===== src/rtl/reset_seq_pkg.sv =====
// Shared types and helpers for the sequenced reset generator.
package reset_seq_pkg;

   typedef enum logic [1:0] {
      ST_WAIT_LOCK = 2'd0,
      ST_COUNT     = 2'd1,
      ST_DONE      = 2'd2
   } seq_state_t;

   // Ceiling log2, usable in parameter and localparam expressions.
   function automatic int clog2(input int value);
      int res;
      res = 0;
      for (int i = 0; i < 32; i++) begin
         if ((64'd1 << res) < 64'(value)) res = res + 1;
      end
      return res;
   endfunction

endpackage


===== src/rtl/reset_seq_gen_sync_2ff.sv =====
// Two-flop synchroniser with asynchronous active-low clear.
module sync_2ff (
   input  logic clk,
   input  logic rst_n,
   input  logic d,
   output logic q
);

   logic [1:0] sync_q;

   always_ff @(posedge clk or negedge rst_n) begin
      if (!rst_n) sync_q <= 2'b00;
      else        sync_q <= {sync_q[0], d};
   end

   assign q = sync_q[1];

endmodule


===== src/rtl/reset_seq_gen.sv =====
// Sequenced reset generator: qualifies PLL lock, then releases NUM_CH
// reset channels one at a time, DELAY cycles apart.
module reset_seq_gen
   import reset_seq_pkg::*;
#(
   parameter int NUM_CH      = 4,
   parameter int DELAY       = 1000,
   parameter int CNT_W       = 16,
   parameter int LOCK_FILTER = 8,
   parameter int LOGIC_LEVEL = 0,
   localparam int STG_W      = clog2(NUM_CH + 1)
) (
   input  logic              CLK,
   input  logic              RESETN,
   input  logic              LOCK,
   input  logic              SOFT_RST,
   output logic [NUM_CH-1:0] RESET,
   output logic [STG_W-1:0]  STAGE,
   output logic              DONE
);

   localparam int FLT_W = clog2(LOCK_FILTER + 1);
   localparam logic [CNT_W-1:0] CNT_LAST = CNT_W'(DELAY - 1);
   localparam logic [FLT_W-1:0] FLT_LAST = FLT_W'(LOCK_FILTER - 1);
   localparam logic [FLT_W-1:0] FLT_FULL = FLT_W'(LOCK_FILTER);
   localparam logic [STG_W-1:0] STG_LAST = STG_W'(NUM_CH - 1);

   generate
      if (NUM_CH < 1) begin : g_bad_num_ch
         $error("reset_seq_gen: NUM_CH must be >= 1");
      end
      if (DELAY < 1) begin : g_bad_delay
         $error("reset_seq_gen: DELAY must be >= 1");
      end
      if (CNT_W < clog2(DELAY + 1)) begin : g_bad_cnt_w
         $error("reset_seq_gen: CNT_W too narrow for DELAY");
      end
      if (LOCK_FILTER < 1) begin : g_bad_filter
         $error("reset_seq_gen: LOCK_FILTER must be >= 1");
      end
   endgenerate

   logic rstn_s;
   logic lock_s;

   sync_2ff u_rst_sync (
      .clk   (CLK),
      .rst_n (RESETN),
      .d     (1'b1),
      .q     (rstn_s)
   );

   sync_2ff u_lock_sync (
      .clk   (CLK),
      .rst_n (RESETN),
      .d     (LOCK),
      .q     (lock_s)
   );

   seq_state_t        state, state_n;
   logic [FLT_W-1:0]  fcnt, fcnt_n;
   logic [CNT_W-1:0]  cnt, cnt_n;
   logic [STG_W-1:0]  stage, stage_n;
   logic [NUM_CH-1:0] act, act_n;
   logic              done_q, done_n;
   logic              restart;

   // RESETN clears everything at once; rstn_s holds the FSM idle until the
   // synchronised release so the sequence starts on a clean edge.
   always_ff @(posedge CLK or negedge RESETN) begin
      if (!RESETN) begin
         state  <= ST_WAIT_LOCK;
         fcnt   <= '0;
         cnt    <= '0;
         stage  <= '0;
         act    <= '1;
         done_q <= 1'b0;
      end else if (!rstn_s) begin
         state  <= ST_WAIT_LOCK;
         fcnt   <= '0;
         cnt    <= '0;
         stage  <= '0;
         act    <= '1;
         done_q <= 1'b0;
      end else begin
         state  <= state_n;
         fcnt   <= fcnt_n;
         cnt    <= cnt_n;
         stage  <= stage_n;
         act    <= act_n;
         done_q <= done_n;
      end
   end

   assign restart = ((state != ST_WAIT_LOCK) && !lock_s) || SOFT_RST;

   always_comb begin
      state_n = state;
      fcnt_n  = fcnt;
      cnt_n   = cnt;
      stage_n = stage;
      act_n   = act;
      done_n  = done_q;
      if (restart) begin
         state_n = ST_WAIT_LOCK;
         fcnt_n  = '0;
         cnt_n   = '0;
         stage_n = '0;
         act_n   = '1;
         done_n  = 1'b0;
      end else begin
         case (state)
            ST_WAIT_LOCK: begin
               if (!lock_s) begin
                  fcnt_n = '0;
               end else if (fcnt == FLT_LAST) begin
                  fcnt_n  = FLT_FULL;
                  cnt_n   = '0;
                  state_n = ST_COUNT;
               end else begin
                  fcnt_n = fcnt + 1'b1;
               end
            end
            ST_COUNT: begin
               if (cnt == CNT_LAST) begin
                  for (int i = 0; i < NUM_CH; i++) begin
                     if (STG_W'(i) == stage) act_n[i] = 1'b0;
                  end
                  stage_n = stage + 1'b1;
                  cnt_n   = '0;
                  if (stage == STG_LAST) begin
                     done_n  = 1'b1;
                     state_n = ST_DONE;
                  end
               end else begin
                  cnt_n = cnt + 1'b1;
               end
            end
            default: ;
         endcase
      end
   end

   // Polarity is a constant, so this is a plain register output.
   assign RESET = (LOGIC_LEVEL != 0) ? act : ~act;
   assign STAGE = stage;
   assign DONE  = done_q;

endmodule

===== config.mk =====
export PLATFORM = asap7
export DESIGN_NAME = reset_seq_gen
export DESIGN_NICKNAME = d
export VERILOG_FILES = /design/src/rtl/reset_seq_pkg.sv /design/src/rtl/reset_seq_gen_sync_2ff.sv /design/src/rtl/reset_seq_gen.sv
export SDC_FILE = /design/constraint.sdc
export NUM_CORES = 1
export LEC_CHECK = 0
export BUFFER_PORTS_ARGS = -buffer_cell BUFx4_ASAP7_75t_R
export CAP_MARGIN = 5
export CORE_ASPECT_RATIO = 0.7
export CORE_MARGIN = 1
export CORE_UTILIZATION = 23
export CORNER = TC
export CTS_CLUSTER_DIAMETER = 20
export DETAILED_ROUTE_END_ITERATION = 10
export GPL_TIMING_DRIVEN = 0
export PLACE_DENSITY = 0.49
export SETUP_SLACK_MARGIN = 15.0
export SYNTH_ARGS = -nofsm -noshare
export SYNTH_HDL_FRONTEND = slang
export SYNTH_HIERARCHICAL = 1
export SYNTH_MINIMUM_KEEP_SIZE = 0
export SYNTH_SLANG_ARGS = --single-unit

===== constraint.sdc =====
# times in ps, capacitances in fF
create_clock -name CLK -period 330 [get_ports CLK]
set_input_delay 49.5 -clock CLK [delete_from_list [all_inputs] [get_ports CLK]]
set_output_delay 49.5 -clock CLK [all_outputs]
set_load 1 [all_outputs]

==> results of run 1 <==
[worst max-delay path: cells and delay by family, from the launching register on]
family	cells	cell delay, ps
compound gates	2	67
simple gates	3	132
buf+inv	1	28
flops	1	74
[sequential cells by signal, summed over array words and instances, names as in the netlist]
name                flops
cnt                    16
act                     4
fcnt                    4
STAGE                   3
state                   2
u_lock_sync/sync_q      2
u_rst_sync/sync_q       2
DONE                    1
[power by group]
group	total, mW	switching [mW]	leakage, nW	internal [mW]
clock	0.0724	0.0390	0.733	0.0334
sequential	0.0783	0.00176	5.22	0.0765
combinational	0.0259	0.0161	17.2	0.00981
[Yosys cell counts (all sizes together)]
master     number  area (sq um)
AND2            8         0.700
AND3           10         0.875
AND4           10          1.02
AND5            6         0.700
AO21           19          1.66
AO22            2         0.277
AO32            1         0.117
AOI21           5         0.583
AOI211          1         0.175
BUF             6         0.525
DFFASRHQN      34          12.9
INV            32          1.52
NAND2           6         0.525
NAND3           1         0.160
NOR2            4         0.350
NOR3            2         0.321
OA21            3         0.306
OA211           3         0.350
OAI21           7         0.816
OR2             6         0.525
OR3             9         0.787
OR4             9         0.919
OR5             2         0.233
TIEHI           3         0.131
XNOR2           2         0.321
XOR2            2         0.321
[layout make-up]
cell class              instances  area, sq um
clock buffers                   7        0.656
plain buffers                   6        0.525
multi-input cells             118         12.0
fillers                       544         82.5
well taps                      66         1.92
flip-flops and latches         34         12.9
tie cells                      35         1.53
repair buffers                 14         1.37
inverters                      32         1.52
[cell usage in the layout (no fill, tap or decap), drive strengths merged]
master	Yosys	layout
NAND3	1	1
OA211	3	3
NOR3	2	2
DFFASRHQN	34	34
OR2	6	6
XOR2	2	2
AND2	8	8
OA21	3	3
AOI211	1	1
BUF	6	27
NOR2	4	4
XNOR2	2	2
AO21	19	19
AO32	1	1
OR5	2	2
AND5	6	6
AOI21	5	5
OR4	9	9
OR3	9	9
OAI21	7	7
AO22	2	2
AND3	10	10
TIEHI	3	35
NAND2	6	6
AND4	10	10
INV	32	32
[per-layer routing]
metal	vias up	wire, um
M1	740	-
M2	1109	260
M3	58	211
M4	9	31
M5	0	8
M6	0	0
M7	-	0
[metrics by stage]
step,instance area [sq um],utilization [%]
after floorplan,28.5,-
after global placement,31.6,27.4
after detailed placement,31.6,27.4
after CTS,32.4,28.1
after global routing,32.5,28.2
final,32.5,28.2
[timing repair]
| action | in CTS | in global routing |
|---|---|---|
| hold endpoints to repair | 1 | 0 |
| endpoints found under the setup margin | 2 | 1 |
| setup buffers | 1 | 1 |
| hold buffers | 1 | 0 |
[cell families after synthesis]
| family | share of synthesized area [%] |
|---|---|
| AOI/OAI and AO/OA | 15.8 |
| DFF | 47.6 |
| other | 0.484 |
| and+or+nand+nor | 26.3 |
| xor gates and xnor gates | 2.37 |
| buffers and inverters | 7.53 |
[path summary, 6_finish.rpt]
check                           depth (start not counted)               endpoint  slack (ps)
worst max-delay path                                    6               state[0]          20
worst min-delay path                                    1                fcnt[0]           6
worst max register to register                          6               state[0]          20
worst min register to register                          1   u_rst_sync/sync_q[1]          51
max in group asynchronous                               1                 act[1]         279
min in group CLK                                        2  u_lock_sync/sync_q[0]          18
==> flow_summary_export.csv, run 1 <==
group,metric,value,unit
outcome,status,"finished, final reports clean",
placed_design,place_congestion,0.515,
clock_tree,cts_max_path_buffers,2,
placed_design,place_inst,302,
setup_path,startpoint,"cnt[7]",
clock_tree,numCtsBuffers,5,
layout,finalNetCount,250,
drt,routed_wl,511,um
global_route,grt_pass1_wl,820,um
run,max_cap_viol_count,0,
die,die_h,11.1,um
global_route,grt_util_m2,10.5,%
drt,wl_per_cell,1.64,um
setup_path,crit_path_max_fanout,10,
clock_tree,clockRootBuffer,"BUFx4",
clock_tree,path_clk_slew,21,ps
setup_path,cp_cell_sequence,"OR4x1, OR5x1, OA21x2, BUFx6f, OR3x1, AO32x1",
sta,fin_skew,3.12,ps
synth,synth-seq-cells,34,
setup_path,crit_arrival,359,ps
sta,worstMarginPinSlew,90.8,ps
sta,hold_viol,0,
pwr,peakVddDrop,1.24,mV
die,dieArea,166,sq um
drt,drc,0,
sta,slew_viol_final,0,
pwr,p_leak,23.2,nW
sta,setup_viol,0,
global_route,use_m3,6.15,%
setup_path,end_kind,"flop",
setup_path,startpoint_type,"flop",
setup_path,worstPathRequired,379,ps
clock_tree,clock_latency,55,ps
die,io_pins,12,
die,row_count,33,
drt,drt_iter0_drc,46,
setup_path,slowest_delay,74,ps
sta,max_freq,3230,MHz
die,core_area,115,sq um
sta,finalSetupTns,0,ps
sta,period_needed,310,ps
synth,avgSynthCellArea,0.140,sq um
hold_path,hold_path_class,"in2async",
sta,fin_crit_sh,93.9,%
layout,antenna_cells,0,
placed_design,port_buffers,11,
clock_tree,cts.sinks,34,
sta,whs,5.77,ps
global_route,grt_max_degree,35,
global_route,grt_pass1_vias,1645,
drt,viasPerCell,6.14,
die,fp.dieW,15.0,um
global_route,grt_overflow,0,
drt,ant_nets,0,
layout,area_delta_synth_final,19.7,%
placed_design,place_hpwl,365,um
sta,finalWorstSetupSlack,20.0,ps
setup_path,r2r_start,"cnt[7]",
global_route,grt_usage,3.95,%
clock_tree,h-tree-depth,2,
layout,drive_gt1_share,22.8,%
synth,ys_seq_area_share,47.6,%
layout,finalNonFillerCells,312,
setup_path,path_class,"reg2reg",
setup_path,slowest_stage,"DFFASRHQNx1",
global_route,gr-max-usage-layer,"M2",
synth,syn-cell-area,27.1,sq um
global_route,use_m4,1.75,%
clock_tree,ctsResizeCount,0,
placed_design,place_ws,15.1,ps
pwr,power.density,5440,nW/um^2
synth,synth_cell_types,30,
drt,dr.pass1.iters,3,
synth,yosys_warnings,34,
clock_tree,cts_tree,"built",
sta,slew_headroom,71.6,%
synth,syn_inst,193,
pwr,power,177,uW
drt,num_vias,1916,
die,initial_core_util,23.6,%
sta,rsz0062_at_grt,"no",
No activity file was read; power rests on OpenSTA's default activity.
==> inputs of run 2 (changes only) <==
--- a/config.mk
+++ b/config.mk
@@ -7,6 +7,8 @@
 export LEC_CHECK = 0
 export BUFFER_PORTS_ARGS = -buffer_cell BUFx4_ASAP7_75t_R
 export CAP_MARGIN = 5
+export CELL_PAD_IN_SITES_DETAIL_PLACEMENT = 2
+export CELL_PAD_IN_SITES_GLOBAL_PLACEMENT = 2
 export CORE_ASPECT_RATIO = 0.7
 export CORE_MARGIN = 1
 export CORE_UTILIZATION = 23
@@ -14,7 +16,7 @@
 export CTS_CLUSTER_DIAMETER = 20
 export DETAILED_ROUTE_END_ITERATION = 10
 export GPL_TIMING_DRIVEN = 0
-export PLACE_DENSITY = 0.49
+export PLACE_DENSITY = 0.6
 export SETUP_SLACK_MARGIN = 15.0
 export SYNTH_ARGS = -nofsm -noshare
 export SYNTH_HDL_FRONTEND = slang
==> run 2 against run 1 <==
Flip-flop and latch count unchanged; worst hold slack got worse by 1.2 ps; highest routed layer unchanged; total power increased by 15%; count of clock-buffer cells in the layout unchanged; utilization increased by 0.63 points; global-route usage increased by 0.58 points; first-iteration DRC count decreased by 15%; wire length increased by 15%; via count increased by 3.1%; critical endpoint is now cnt[4]; critical path type unchanged; die area unchanged; sequential power about the same.
==> flow_summary_export.csv, run 2 (synthesis results as in run 1) <==
group,metric,value,unit
hold_path,hold_path_class,"in2async",
pwr,clkPwrFrac,48.5,%
global_route,grt_pass1_vias,1849,
setup_path,worstPathRequired,382,ps
die,io_pins,12,
drt,routed_wl,589,um
setup_path,crit_arrival,353,ps
layout,final_common_cell,"TIEHIx1",
drt,ant_nets,0,
setup_path,end_kind,"flop",
clock_tree,numCtsBuffers,5,
global_route,grt_max_degree,35,
clock_tree,cts_max_path_buffers,2,
layout,finalNetCount,254,
placed_design,place_hpwl,418,um
pwr,p_seq_share,38.4,%
clock_tree,clockRootBuffer,"BUFx4",
sta,hold_viol,0,
clock_tree,clock_latency,57,ps
placed_design,place_inst,302,
layout,stdcell_area,33.2,sq um
pwr,netSwitchingPower,63.1,uW
setup_path,critPathBufInv,1,
outcome,status,"finished, final reports clean",
drt,drc,0,
pwr,peakVddDrop,1.55,mV
layout,antenna_cells,0,
setup_path,slowest_delay,73,ps
layout,fillers,615,
sta,worstMarginPinSlew,94.9,ps
layout,drive_gt1_share,24.3,%
layout,final_cell_mix,"35 x TIEHIx1, 34 x DFFASRHQNx1, 28 x INVx1",
drt,viasPerCell,6.23,
pwr,internal_power,140,uW
placed_design,place_area,31.6,sq um
pwr,power.density,6130,nW/um^2
die,dieArea,166,sq um
setup_path,startpoint,"cnt[9]",
sta,rsz0062_at_grt,"no",
die,core_area,115,sq um
sta,slew_headroom,70.3,%
sta,fin_skew,4.29,ps
clock_tree,ctsResizeCount,0,
pwr,combPwrFrac,13.1,%
setup_path,crit_cells,6,
sta,setup_viol,0,
layout,finalNonFillerCells,317,
sta,finalSetupTns,0,ps
setup_path,startpoint_type,"flop",
drt,num_vias,1975,
drt,drt_iter0_drc,39,
setup_path,crit_path_max_fanout,10,
layout,largest_reg_flops,16,
placed_design,port_buffers,11,
clock_tree,cts.sinks,34,
sta,period_needed,301,ps
global_route,grt_pass1_wl,949,um
setup_path,crit_family,"simple AND/OR/NAND/NOR gates",
placed_design,place_congestion,0.525,
layout,final_core_util,28.9,%
setup_path,slowest_stage,"DFFASRHQNx1",
setup_path,r2r_setup_slack,29,ps
clock_tree,h-tree-depth,2,
setup_path,reg2regPathDepth,6,
run,max_cap_viol_count,0,
die,die_h,11.1,um
setup_path,r2r_start,"cnt[9]",
sta,fin_crit_sh,91.3,%
sta,max_freq,3320,MHz
setup_path,cp-endpoint,"cnt[4]",
layout,area_delta_synth_final,22.4,%
setup_path,cp_cell_sequence,"OR4x1, OR5x1, OA21x2, BUFx3, AO21x1, AO22x2",
sta,slew_viol_final,0,
die,fp.dieW,15.0,um
die,initial_core_util,23.6,%
pwr,netSwitchingFraction,31.0,%
layout,largest_register,"cnt",
drt,dr.pass1.iters,4,
pwr,p_leak,24.7,nW
setup_path,reg2reg_to,"cnt[4]",
setup_path,path_class,"reg2reg",
clock_tree,path_clk_slew,23,ps
global_route,grt_usage,4.52,%
global_route,grt_overflow,0,
clock_tree,cts_tree,"built",
layout,reg_top3,"cnt: 16 flops, act: 4 flops, fcnt: 4 flops",
drt,wl_per_cell,1.86,um
die,row_count,33,
## run 2: how the worst min path moves through the flow
stage	start	to	slack, ps
after floorplan	RESETN	act[0]	23
after global placement	u_rst_sync/sync_q[0]	u_rst_sync/sync_q[1]	51
after detailed placement	u_rst_sync/sync_q[0]	u_rst_sync/sync_q[1]	52
after CTS	RESETN	cnt[2]	8
after global routing	RESETN	u_lock_sync/sync_q[0]	5
final	RESETN	cnt[8]	5
## run 2: power groups by stage
stage               Clock [mW]  Combinational (mW)  Sequential, mW
finish                  0.0987              0.0266          0.0782
detailed placement           0              0.0263          0.0806
global route             0.105              0.0285          0.0783
floorplan                    0              0.0200          0.0804
CTS                      0.101              0.0265          0.0782
global placement             0              0.0261          0.0806
## run 2: final cells by class
class                   instances  area, sq um  share of cell area [%]
flip-flops and latches         34         12.9                    38.8
multi-input cells             118         12.0                    36.3
well taps                      66         1.92                    5.80
repair buffers                 18         1.76                    5.32
tie cells                      35         1.53                    4.61
inverters                      32         1.52                    4.57
clock buffers                   7        0.919                    2.77
plain buffers                   6        0.525                    1.58
clock inverters                 1       0.0729                   0.220
## run 2: metal layers
metal / vias up / track usage (%) / wire length (um)
M1: 749 / - / -
M2: 1150 / 11.6 / 300
M3: 65 / 7.83 / 250
M4: 11 / 1.54 / 27
M5: 0 / 1.21 / 11
M6: 0 / 0 / 0
M7: - / 0 / 0
## run 2: timing repair
action,4_1_cts,5_1_grt
hold endpoints to repair,1,0
cloned,0,1
endpoints found under the setup margin,3,3
setup buffers,3,2
pin swaps,0,2
hold buffers,1,0
## run 2: metrics by stage
step           total power, mW  hold WS, ps  worst slack, ps
2_1_floorplan            0.100         22.8             37.9
4_1_cts                  0.205         7.81             18.9
3_3_place_gp             0.107         51.4             8.50
5_1_grt                  0.212         4.94             16.9
6_report                 0.203         4.59             28.8
3_5_place_dp             0.107         52.0             9.29
